**src/rtl/instruction_fetch_unit_pkg.sv**
```systemverilog
// Shared definitions for the IF stage: fetch FSM encoding, the canonical NOP
// and the reset vector, plus a small helper for word-aligning redirects.
package instruction_fetch_unit_pkg;

  localparam logic [31:0] NOP          = 32'h0000_0013;  // addi x0, x0, 0
  localparam logic [31:0] RESET_VECTOR = 32'h0000_0000;

  typedef enum logic [1:0] {
    IF_FETCH   = 2'd0,  // issuing or waiting on a request
    IF_DISCARD = 2'd1,  // in-flight request is wrong-path, waiting for it to drop
    IF_HOLD    = 2'd2   // fetched word parked in skid buffer, no request
  } if_state_t;

  // Redirect targets are word addresses; the low two bits carry no meaning.
  function automatic logic [31:0] word_align(input logic [31:0] addr);
    return addr & ~32'h0000_0003;
  endfunction

endpackage

```
**src/rtl/if_id_register.sv**
```systemverilog
// IF/ID pipeline register.
// Ports:
//   clk, rst          clock, synchronous active-high reset (clears to NOP/0)
//   bubble            load a NOP with valid=0, PC fields unchanged (wins over load)
//   load              capture instr_in/pc_in/pc_plus_4_in with valid=1
//   instr/pc/pc_plus_4/valid  registered IF/ID contents
// With neither bubble nor load the contents are held.
module if_id_register
  import instruction_fetch_unit_pkg::*;
(
  input  logic        clk,
  input  logic        rst,
  input  logic        load,
  input  logic        bubble,
  input  logic [31:0] instr_in,
  input  logic [31:0] pc_in,
  input  logic [31:0] pc_plus_4_in,
  output logic [31:0] instr,
  output logic [31:0] pc,
  output logic [31:0] pc_plus_4,
  output logic        valid
);

  always_ff @(posedge clk) begin
    if (rst) begin
      instr     <= NOP;
      pc        <= '0;
      pc_plus_4 <= '0;
      valid     <= 1'b0;
    end else if (bubble) begin
      instr <= NOP;
      valid <= 1'b0;
    end else if (load) begin
      instr     <= instr_in;
      pc        <= pc_in;
      pc_plus_4 <= pc_plus_4_in;
      valid     <= 1'b1;
    end
  end

endmodule

```
**src/rtl/instruction_fetch_unit.sv**
```systemverilog
// IF stage: owns the fetch PC, talks to instruction memory over a busy/ready
// handshake, and loads the IF/ID register. A one-entry skid buffer absorbs a
// word that completes while decode is stalled; a DISCARD state drops a
// wrong-path request that was still busy when a redirect arrived.
// Ports:
//   CLK, RESET                  clock, synchronous active-high reset
//   STALL                       hold IF/ID and PC (from hazard unit)
//   BRANCH_TAKEN, BRANCH_TARGET redirect from EX (flushes IF/ID)
//   IMEM_ADDRESS, IMEM_READ     fetch request (address stable while busy)
//   IMEM_READDATA, IMEM_BUSY    memory response; completion = READ & ~BUSY
//   INSTRUCTION, PC, PC_PLUS_4, VALID   IF/ID register outputs
module instruction_fetch_unit
  import instruction_fetch_unit_pkg::*;
#(
  parameter logic [31:0] RESET_PC = RESET_VECTOR
)(
  input  logic        CLK,
  input  logic        RESET,
  input  logic        STALL,
  input  logic        BRANCH_TAKEN,
  input  logic [31:0] BRANCH_TARGET,
  output logic [31:0] IMEM_ADDRESS,
  output logic        IMEM_READ,
  input  logic [31:0] IMEM_READDATA,
  input  logic        IMEM_BUSY,
  output logic [31:0] INSTRUCTION,
  output logic [31:0] PC,
  output logic [31:0] PC_PLUS_4,
  output logic        VALID
);

  if_state_t   state;
  logic [31:0] fetch_pc;
  logic [31:0] pending_pc;
  logic [31:0] skid_instr;
  logic [31:0] skid_pc;

  logic [31:0] fetch_pc_p4;
  logic [31:0] target;
  logic        complete;

  logic        ifid_load;
  logic        ifid_bubble;
  logic [31:0] ifid_instr_in;
  logic [31:0] ifid_pc_in;
  logic [31:0] ifid_pc_plus_4_in;

  assign IMEM_READ    = (state != IF_HOLD);
  assign IMEM_ADDRESS = fetch_pc;
  assign complete     = IMEM_READ & ~IMEM_BUSY;
  assign fetch_pc_p4  = fetch_pc + 32'd4;  // wraps modulo 2^32
  assign target       = word_align(BRANCH_TARGET);

  // IF/ID control: a redirect always flushes; otherwise the state decides
  // whether a fresh word, the parked word, or a bubble goes to decode.
  always_comb begin
    ifid_load         = 1'b0;
    ifid_bubble       = 1'b0;
    ifid_instr_in     = IMEM_READDATA;
    ifid_pc_in        = fetch_pc;
    ifid_pc_plus_4_in = fetch_pc_p4;
    if (BRANCH_TAKEN) begin
      ifid_bubble = 1'b1;
    end else begin
      unique case (state)
        IF_FETCH: begin
          if (!STALL) begin
            ifid_load   = complete;
            ifid_bubble = ~complete;
          end
        end
        IF_DISCARD: ifid_bubble = ~STALL;
        IF_HOLD: begin
          ifid_load         = ~STALL;
          ifid_instr_in     = skid_instr;
          ifid_pc_in        = skid_pc;
          ifid_pc_plus_4_in = skid_pc + 32'd4;
        end
        default: ifid_bubble = ~STALL;
      endcase
    end
  end

  // Fetch FSM, PC and skid buffer.
  always_ff @(posedge CLK) begin
    if (RESET) begin
      state      <= IF_FETCH;
      fetch_pc   <= RESET_PC;
      pending_pc <= '0;
      skid_instr <= NOP;
      skid_pc    <= '0;
    end else if (BRANCH_TAKEN) begin
      // The address must not move under a busy request, so park the target
      // until that request drops; otherwise redirect immediately.
      if (state != IF_HOLD && IMEM_BUSY) begin
        pending_pc <= target;
        state      <= IF_DISCARD;
      end else begin
        fetch_pc <= target;
        state    <= IF_FETCH;
      end
    end else begin
      unique case (state)
        IF_FETCH: begin
          if (complete) begin
            fetch_pc <= fetch_pc_p4;
            if (STALL) begin
              skid_instr <= IMEM_READDATA;
              skid_pc    <= fetch_pc;
              state      <= IF_HOLD;
            end
          end
        end
        IF_DISCARD: begin
          if (!IMEM_BUSY) begin
            fetch_pc <= pending_pc;
            state    <= IF_FETCH;
          end
        end
        IF_HOLD: begin
          if (!STALL) state <= IF_FETCH;
        end
        default: state <= IF_FETCH;
      endcase
    end
  end

  if_id_register u_if_id (
    .clk          (CLK),
    .rst          (RESET),
    .load         (ifid_load),
    .bubble       (ifid_bubble),
    .instr_in     (ifid_instr_in),
    .pc_in        (ifid_pc_in),
    .pc_plus_4_in (ifid_pc_plus_4_in),
    .instr        (INSTRUCTION),
    .pc           (PC),
    .pc_plus_4    (PC_PLUS_4),
    .valid        (VALID)
  );

endmodule

```
**config.mk**
```make
export PLATFORM = asap7
export DESIGN_NAME = instruction_fetch_unit
export DESIGN_NICKNAME = d
export VERILOG_FILES = /design/src/rtl/instruction_fetch_unit_pkg.sv /design/src/rtl/if_id_register.sv /design/src/rtl/instruction_fetch_unit.sv
export SDC_FILE = /design/constraint.sdc
export NUM_CORES = 1
export LEC_CHECK = 0
export BUFFER_PORTS_ARGS = -buffer_cell BUFx2_ASAP7_75t_R
export CORE_MARGIN = 1
export CORE_UTILIZATION = 35
export CORNER = BC
export CTS_BUF_LIST = BUFx4_ASAP7_75t_R BUFx8_ASAP7_75t_R BUFx16f_ASAP7_75t_R
export DETAILED_ROUTE_END_ITERATION = 16
export HOLD_SLACK_MARGIN = 3.0
export MAX_ROUTING_LAYER = M5
export SLEW_MARGIN = 0
export SYNTH_ARGS = -nofsm -noshare
export SYNTH_HDL_FRONTEND = slang
export SYNTH_HIERARCHICAL = 1
export SYNTH_MINIMUM_KEEP_SIZE = 0
export SYNTH_SLANG_ARGS = --single-unit
```
**constraint.sdc**
```tcl
# times in ps, capacitances in fF
create_clock -name CLK -period 750 [get_ports CLK]
set_input_delay 112.5 -clock CLK [delete_from_list [all_inputs] [get_ports CLK]]
set_output_delay 112.5 -clock CLK [all_outputs]
set_load 0.5 [all_outputs]
```
==> flow_metrics.py, run 1 <==
metrics = {
    "synth": {
        "synth_cell_types": 42,
        "synth_seq_cells": 221,
        "synth-seq-area-share": 0.3641,
        "ys_warn_count": 33,
        "async_reset_ff_frac": 0,
        "syn_inst": 1430,
        "syn_area_per_cell_um2": 0.1238,
        "syn_area_um2": 177.0,
        "yosys_most_used_dff": "DFFHQNx1",
    },
    "clock_tree": {
        "clock-sinks": 221,
        "h-tree-depth": 1,
        "cts-hold-fix-buffers": 0,
        "cts_tree": "done",
        "post_cts_resized": 0,
        "insertion_delay_ps": 65,
        "cts.path.max_buffers": 3,
        "postCtsSetupBuffers": 0,
        "root_buffer": "BUFx8",
        "clkTransAtPathRegs_ps": 14,
        "cts_inserted_buffers": 14,
    },
    "worst_setup_path": {
        "path_class": "register to register",
        "crit_required_ps": 802,
        "cp.buffers_inverters": 2,
        "worstPathMaxFanout": 52,
        "cp-end-kind": "register",
        "critPathTopFamily": "buffers and inverters",
        "startpoint_type": "register",
        "critPathArrivalTime_ps": 447,
        "crit_chain": "INVx1 -> OR5x2 -> BUFx3 -> NAND2x1 -> OA211x2",
        "critPathMaxStageDelay_ps": 102,
        "cp_slowest_cell": "OR5x2",
    },
    "die": {
        "core_um2": 496.2,
        "die-area_um2": 599.7,
        "die_w_um": 24.49,
        "io_pins": 199,
        "die_h_um": 24.49,
        "rows": 82,
        "start_util": 0.3567,
    },
    "run_status": {
        "status": "finished clean",
    },
    "routing": {
        "wirelength_um": 4446,
        "drc": 0,
        "first_pass_iters": 4,
        "wl_per_cell_um": 2.642,
        "routed_via_density": 7.818,
        "ant_nets": 0,
        "drt_iter0_markers": 403,
        "num_vias": 13158,
    },
    "timing": {
        "rsz0062_at_grt": "false",
        "max-slew-margin-rel": 0.1963,
        "hold_viol_final": 0,
        "finalCriticalPeriod_ps": 394.5,
        "setup-tns-final_ps": 0,
        "fin_crit_sh": 0.5260,
        "setup-violations-final": 0,
        "worstMarginPinSlew_ps": 257.2,
        "maxSlewViolCount": 0,
        "finalWorstSetupSlack_ps": 355.5,
        "max_freq_ghz": 2.535,
        "fin_skew_ps": 6.298,
    },
    "cells_and_area": {
        "final_nets": 1581,
        "final_util": 0.3855,
        "final_cell_mix": "221 x DFFHQNx1, 200 x OA211x2, 194 x BUFx2",
        "final_common_cell": "DFFHQNx1",
        "antennaDiodeCount": 0,
        "area_delta_synth_final_pct": 8.048,
        "instances_no_fill": 1683,
        "nFillCells": 2449,
        "drive_above_1_share": 0.3957,
    },
    "hold_path": {
        "holdCritPathClass": "register to register",
    },
    "placed_design": {
        "io_buffers": 194,
        "pre_cts_slack_ps": 323.0,
        "gp_congestion": 0.6418,
        "dp_hpwl_um": 3136,
        "dp_cells": 1660,
    },
    "flow_run": {
        "maxCapViolations": 0,
    },
    "global_route": {
        "grt_pass1_wl_um": 6604,
        "grt_max_degree": 129,
        "grt_pass1_vias": 11340,
        "grt_remaining_overflow": 0,
        "grt.total_usage": 0.1129,
    },
    "power": {
        "leakage_nw": 123.0,
        "vdd_drop_max_mv": 1.876,
        "power_density_mw_per_mm2": 5351,
    },
}
## state kept, by name (all words and copies together), names as in the netlist
name               flops
u_if_id/valid          1
u_if_id/instr         32
skid_instr            32
pending_pc            30
u_if_id/pc_plus_4     32
IMEM_ADDRESS          30
u_if_id/pc            32
state                  2
skid_pc               30
## cells in the mapped netlist, types with 3 or more instances
master    count  area [um2]
DFFHQNx1    221       64.44
OA211x2     200       23.33
NAND2x1     194       16.97
INVx1       155       6.780
BUFx2       110       8.019
OR3x1       100       8.748
OA21x2       85       8.675
AO21x1       50       4.374
OR4x1        39       3.980
OAI21x1      28       3.266
OR2x2        27       2.362
AND3x1       26       2.274
NOR2x1       24       2.100
BUFx3        23       2.012
AND2x2       16       1.400
AND4x1       14       1.429
AOI21x1      14       1.633
XOR2x2       13       2.085
OR5x1        12       1.400
XNOR2x2      12       1.925
AO221x1      10       1.458
AO32x1        9       1.050
BUFx6f        8       1.166
AND5x1        4      0.4666
OA31x2        4      0.8748
OAI22x1       4      0.5832
AO22x1        3      0.3937
AO31x2        3      0.6998
AOI211x1      3      0.5249
NOR3x1        3      0.4811
## power breakdown
part | internal (mW) | total (mW) | switching [mW] | leakage [nW]
combinational | 0.0891 | 0.173 | 0.0834 | 82.0
sequential | 0.474 | 0.498 | 0.0244 | 35.9
clock | 0.188 | 0.352 | 0.165 | 5.13
total | 0.750 | 1.02 | 0.273 | 123
## stage by stage
stage	instance area [um2]	hold WS, ps	total power [mW]
2_1_floorplan	177.2	44.37	0.6498
3_3_place_gp	185.7	44.94	0.6834
3_5_place_dp	185.7	45.38	0.6845
4_1_cts	191.2	46.04	1.029
5_1_grt	191.2	47.90	1.051
6_report	191.2	46.24	1.023
## worst reg2reg max path: cells and delay by family (launching register included)
kind            cells  stage delay (ps)
flops               1               80
simple gates        2              140
compound gates      1               22
buf+inv             2              142
## area by class of cell
cell class | count | area, um2 | area share
clock buffer | 19 | 5.001 | 0.02615
clock inverter | 4 | 0.5249 | 0.002745
inverter | 156 | 6.867 | 0.03591
multi-input combinational | 909 | 94.29 | 0.4930
sequential | 221 | 64.44 | 0.3370
tap | 164 | 4.782 | 0.02501
tie | 6 | 0.2624 | 0.001372
timing repair buffer | 204 | 15.08 | 0.07883
## path summary, 6_finish.rpt
path	from	endpoint	slack [ps]	depth (start not counted)
setup / recovery	state[1]	skid_pc[11]	355	5
hold / removal	u_if_id/instr[1]	u_if_id/instr[1]	46	2
setup reg to reg	state[1]	skid_pc[11]	355	5
hold reg to reg	u_if_id/instr[1]	u_if_id/instr[1]	46	2
## logic make-up after synthesis
logic type               synth area share
AO/OA/AOI/OAI                      0.2712
other                           0.0002471
flip-flops                         0.3641
XOR/XNOR                          0.02265
buffers and inverters              0.1040
AND/OR/NAND/NOR                    0.2371
adder cells (fa/ha/maj)         0.0007414
## layer usage
layer  vias up  GRT usage  wire (um)
M6           0          -          0
M2        7145     0.2335       1994
M3         747     0.1392       1757
M1        5124          -          -
M4         142    0.03037        490
M5           0    0.02665        204
M7           -          -          0
Note: power is estimated with default switching activity, not from simulation.
==> run 2, diff against run 1 <==
==> constraint.sdc (replaced) <==
# times in ps, capacitances in fF
create_clock -name CLK -period 380 [get_ports CLK]
set_input_delay 57 -clock CLK [delete_from_list [all_inputs] [get_ports CLK]]
set_output_delay 57 -clock CLK [all_outputs]
set_load 0.5 [all_outputs]
==> run 2 against run 1 <==
Combinational power is 98% higher; hold slack got worse by 33 ps; total power rose by 100%; register-to-register slack worse by 300 ps; final cell count is 1.4% higher; setup slack got worse by 300 ps; first-iteration DRC count fell by 9.9%; die area unchanged; clock power rose by 100%; critical endpoint is now u_if_id/instr[9]; largest cell class unchanged.
==> flow_metrics.py, run 2 (synthesis results as in run 1) <==
metrics = {
    "run_status": {
        "status": "finished clean",
    },
    "clock_tree": {
        "post_cts_resized": 0,
        "cts.path.max_buffers": 3,
        "postCtsSetupBuffers": 0,
        "cts_tree": "done",
        "cts-hold-fix-buffers": 0,
        "root_buffer": "BUFx8",
        "clkTransAtPathRegs_ps": 14,
        "cts_inserted_buffers": 14,
        "clock-sinks": 221,
        "h-tree-depth": 1,
        "insertion_delay_ps": 65,
    },
    "timing": {
        "maxSlewViolCount": 0,
        "max_freq_ghz": 3.079,
        "fin_crit_sh": 0.8547,
        "max-slew-margin-rel": 0.5613,
        "finalCriticalPeriod_ps": 324.8,
        "setup-violations-final": 0,
        "hold_viol_final": 0,
        "hold_ws_ps": 12.89,
        "fin_skew_ps": 6.826,
        "setup-tns-final_ps": 0,
        "rsz0062_at_grt": "false",
        "worstMarginPinSlew_ps": 140.4,
    },
    "cells_and_area": {
        "nFillCells": 2445,
        "ff_latch_area_um2": 64.44,
        "final_cell_mix": "221 x DFFHQNx1, 200 x OA211x2, 194 x BUFx2",
        "final_nets": 1604,
        "final_common_cell": "DFFHQNx1",
        "area_delta_synth_final_pct": 9.555,
        "multi_input_area_um2": 94.29,
        "antennaDiodeCount": 0,
        "drive_above_1_share": 0.4047,
    },
    "routing": {
        "drc": 0,
        "num_vias": 13287,
        "drt_iter0_markers": 363,
        "wl_per_cell_um": 2.589,
        "wirelength_um": 4416,
        "first_pass_iters": 6,
        "ant_nets": 0,
        "routed_via_density": 7.788,
    },
    "flow_run": {
        "maxCapViolations": 0,
    },
    "global_route": {
        "grt_pass1_vias": 11325,
        "grt_max_degree": 67,
        "grt_remaining_overflow": 0,
        "grt_pass1_wl_um": 6500,
        "grt.total_usage": 0.1112,
    },
    "worst_setup_path": {
        "critPathTopFamily": "simple AND/OR/NAND/NOR gates",
        "cp.buffers_inverters": 2,
        "cp-end-kind": "register",
        "critPathArrivalTime_ps": 382,
        "crit_required_ps": 438,
        "cp_slowest_cell": "NOR2x1",
        "rrSetupSlack_ps": 55,
        "path_class": "register to register",
        "startpoint_type": "register",
        "crit_chain": "BUFx3 -> NAND2x1 -> AO21x1 -> NAND2x2 -> BUFx6f -> NOR2x1 -> OA211x2",
        "critPathMaxStageDelay_ps": 77,
        "worstPathMaxFanout": 66,
        "reg2reg_to": "u_if_id/instr[9]",
        "rr_startpoint": "state[1]",
        "worstRegToRegCells": 7,
    },
    "placed_design": {
        "io_buffers": 194,
        "gp_congestion": 0.6197,
        "dp_hpwl_um": 3237,
    },
    "die": {
        "start_util": 0.3567,
        "die_w_um": 24.49,
        "rows": 82,
        "die_h_um": 24.49,
        "core_um2": 496.2,
        "die-area_um2": 599.7,
        "io_pins": 199,
    },
    "hold_path": {
        "holdCritPathClass": "input port to register",
        "hold_path_depth": 2,
        "hp-start": "BRANCH_TARGET[18]",
        "hold_path_end": "pending_pc[18]",
    },
    "power": {
        "power_mw": 2.044,
        "vdd_drop_max_mv": 4.010,
        "leakage_nw": 126.6,
        "power_density_mw_per_mm2": 10540,
    },
}
[run 2: cell count changes in the layout (fill, tap and decap cells not counted), sizes merged]
cell,before,now
INV,159,156
BUF,223,249
[run 2: worst max-delay path by stage]
stage / start / cells after the start / to
6_report: state[1] / 7 / u_if_id/instr[9]
2_1_floorplan: skid_pc[3] / 9 / u_if_id/pc_plus_4[21]
3_3_place_gp: BRANCH_TAKEN / 7 / u_if_id/instr[6]
3_5_place_dp: BRANCH_TAKEN / 7 / u_if_id/instr[24]
4_1_cts: IMEM_ADDRESS[2] / 7 / u_if_id/pc_plus_4[31]
5_1_grt: state[1] / 7 / u_if_id/instr[31]
[run 2: layout make-up]
class	instances	area share
Multi-Input combinational cell	909	0.4862
Sequential cell	221	0.3323
Timing Repair Buffer	227	0.09023
Inverter	156	0.03541
Clock buffer	22	0.02812
Tap cell	164	0.02466
Clock inverter	1	0.001654
Tie cell	6	0.001353
[run 2: layer usage]
| layer | share of wire | vias up | track usage | routed length (um) |
|---|---|---|---|---|
| M7 | 0 | - | - | 0 |
| M6 | 0 | 0 | - | 0 |
| M4 | 0.10 | 144 | 0.02495 | 460 |
| M5 | 0.046 | 0 | 0.02747 | 203 |
| M3 | 0.40 | 757 | 0.1383 | 1761 |
| M1 | - | 5170 | - | - |
| M2 | 0.45 | 7216 | 0.2320 | 1990 |
[run 2: metrics by stage]
| stage | setup slack [ps] | utilization | std cells | cell area, um2 |
|---|---|---|---|---|
| final | 55.23 | 0.3908 | 1706 | 193.9 |
| after global routing | 50.92 | 0.3908 | 1706 | 193.9 |
| after CTS | 79.82 | 0.3908 | 1706 | 193.9 |
| after detailed placement | 23.99 | 0.3792 | 1683 | 188.1 |
| after global placement | 24.36 | 0.3792 | 1683 | 188.1 |
| after floorplan | 123.1 | - | 1435 | 177.2 |
[run 2: where the power goes]
part | switching [mW] | leakage, nW | internal [mW] | total, mW
logic | 0.168 | 85.3 | 0.175 | 0.343
clock network | 0.323 | 5.40 | 0.397 | 0.720
registers | 0.0463 | 35.9 | 0.935 | 0.981
total | 0.537 | 127 | 1.51 | 2.04
==> run 3, diff against run 2 <==
==> constraint.sdc (replaced) <==
# times in ps, capacitances in fF
create_clock -name CLK -period 278 [get_ports CLK]
set_input_delay 41.7 -clock CLK [delete_from_list [all_inputs] [get_ports CLK]]
set_output_delay 41.7 -clock CLK [all_outputs]
set_load 0.5 [all_outputs]
==> run 3 against run 2 <==
Sequential share of layout area decreased by 1.7 points; via count up 4.2%; core utilization increased by 2.1 points; highest routed layer unchanged; die area unchanged; setup slack worse by 40 ps; register-to-register slack got worse by 40 ps.
==> flow_metrics.py, run 3 (synthesis results as in run 1) <==
metrics = {
    "die": {
        "die_w_um": 24.49,
        "io_pins": 199,
        "rows": 82,
        "die-area_um2": 599.7,
        "start_util": 0.3567,
        "core_um2": 496.2,
        "die_h_um": 24.49,
    },
    "clock_tree": {
        "cts_inserted_buffers": 14,
        "cts.path.max_buffers": 3,
        "root_buffer": "BUFx8",
        "clock-sinks": 221,
        "cts_tree": "done",
        "h-tree-depth": 1,
        "insertion_delay_ps": 63,
        "clkTransAtPathRegs_ps": 14,
    },
    "global_route": {
        "grt_remaining_overflow": 0,
        "grt_max_degree": 65,
        "grt.total_usage": 0.1146,
        "grt_pass1_vias": 11890,
        "grt_pass1_wl_um": 6706,
    },
    "cells_and_area": {
        "fin_area_um2": 204.2,
        "final_nets": 1723,
        "ff_latch_area_um2": 64.44,
        "final_common_cell": "BUFx2",
        "drive_above_1_share": 0.4477,
        "final_cell_mix": "255 x BUFx2, 221 x DFFHQNx1, 200 x OA211x2",
        "antennaDiodeCount": 0,
        "area_delta_synth_final_pct": 15.35,
        "multi_input_area_um2": 94.29,
        "nFillCells": 2489,
    },
    "timing": {
        "worstMarginPinSlew_ps": 119.4,
        "max_freq_ghz": 3.804,
        "max-slew-margin-rel": 0.6267,
        "fin_crit_sh": 0.9456,
        "finalCriticalPeriod_ps": 262.9,
        "fin_skew_ps": 5.111,
        "setup-violations-final": 0,
        "maxSlewViolCount": 0,
        "hold_viol_final": 0,
        "setup-tns-final_ps": 0,
        "rsz0062_at_grt": "false",
    },
    "worst_setup_path": {
        "critPathArrivalTime_ps": 316,
        "crit_required_ps": 331,
        "startpoint_type": "register",
        "crit_chain": "INVx1 -> OA21x2 -> NAND2x1 -> BUFx3 -> OA211x2",
        "cp.buffers_inverters": 2,
        "reg2reg_to": "pending_pc[29]",
        "worstRegToRegCells": 5,
        "crit_start": "state[0]",
        "critPathMaxStageDelay_ps": 58,
        "rrSetupSlack_ps": 15,
        "worstPathMaxFanout": 32,
        "path_class": "register to register",
        "rr_startpoint": "state[0]",
        "cp_slowest_cell": "DFFHQNx1",
        "cp-end-kind": "register",
        "critPathTopFamily": "buffers and inverters",
    },
    "hold_path": {
        "hp-start": "IMEM_READDATA[1]",
        "hold_path_end": "skid_instr[1]",
        "hold_path_depth": 3,
        "holdCritPathClass": "input port to register",
    },
    "power": {
        "leakage_nw": 137.3,
        "power_density_mw_per_mm2": 13950,
        "vdd_drop_max_mv": 4.847,
        "power_mw": 2.849,
    },
    "routing": {
        "drc": 0,
        "first_pass_iters": 4,
        "wl_per_cell_um": 2.473,
        "num_vias": 13839,
        "ant_nets": 0,
        "routed_via_density": 7.579,
        "drt_iter0_markers": 399,
        "wirelength_um": 4516,
    },
    "placed_design": {
        "postPlaceCellArea_um2": 193.9,
        "dp_hpwl_um": 3320,
        "gp_congestion": 0.6576,
        "io_buffers": 194,
    },
    "run_status": {
        "status": "finished clean",
    },
    "flow_run": {
        "maxCapViolations": 0,
    },
}
[run 3: timing repair]
action                    CTS  global route
hold endpoints to repair   64             0
setup buffers               0             0
gates resized for setup     0             0
hold buffers               61             0
[run 3: tightest hold or removal path: cells and delay by family]
family / cells / cell delay [ps]
buf+inv: 1 / 11
compound gates: 1 / 15
simple gates: 1 / 15
[run 3: metrics by stage]
step / instances / utilization / setup slack (ps) / hold WS (ps)
2_1_floorplan: 1435 / - / 21.12 / 44.37
3_3_place_gp: 1741 / 0.3907 / 13.07 / 46.12
3_5_place_dp: 1741 / 0.3907 / 11.47 / 46.13
4_1_cts: 1826 / 0.4115 / 19.89 / 4.499
5_1_grt: 1826 / 0.4115 / 9.586 / 4.169
6_report: 1826 / 0.4115 / 15.13 / 8.075
[run 3: worst max-delay path by stage]
stage	endpoint	slack, ps	cells past startpoint
2_1_floorplan	u_if_id/pc_plus_4[21]	21	9
3_3_place_gp	u_if_id/pc_plus_4[5]	13	8
3_5_place_dp	u_if_id/pc_plus_4[5]	11	8
4_1_cts	pending_pc[28]	20	6
5_1_grt	pending_pc[31]	10	6
6_report	pending_pc[29]	15	5
[run 3: per-layer routing]
layer	global-route usage	up-vias	wire, um
M2	0.2408	7514	2070
M6	-	0	0
M5	0.02202	0	171
M1	-	5409	-
M3	0.1494	778	1852
M4	0.02110	138	422
M7	-	-	0
[run 3: power breakdown]
group / switching, mW / internal (mW)
clock: 0.454 / 0.539
combinational: 0.260 / 0.274
sequential: 0.0445 / 1.28
total: 0.759 / 2.09
[run 3: area by class of cell]
type                       instances  area share
clock buffer                      21     0.02621
timing repair buffer             346      0.1355
sequential                       221      0.3156
multi-input combinational        909      0.4618
tie                                6    0.001285
inverter                         156     0.03363
tap                              164     0.02342
clock inverter                     3    0.002571
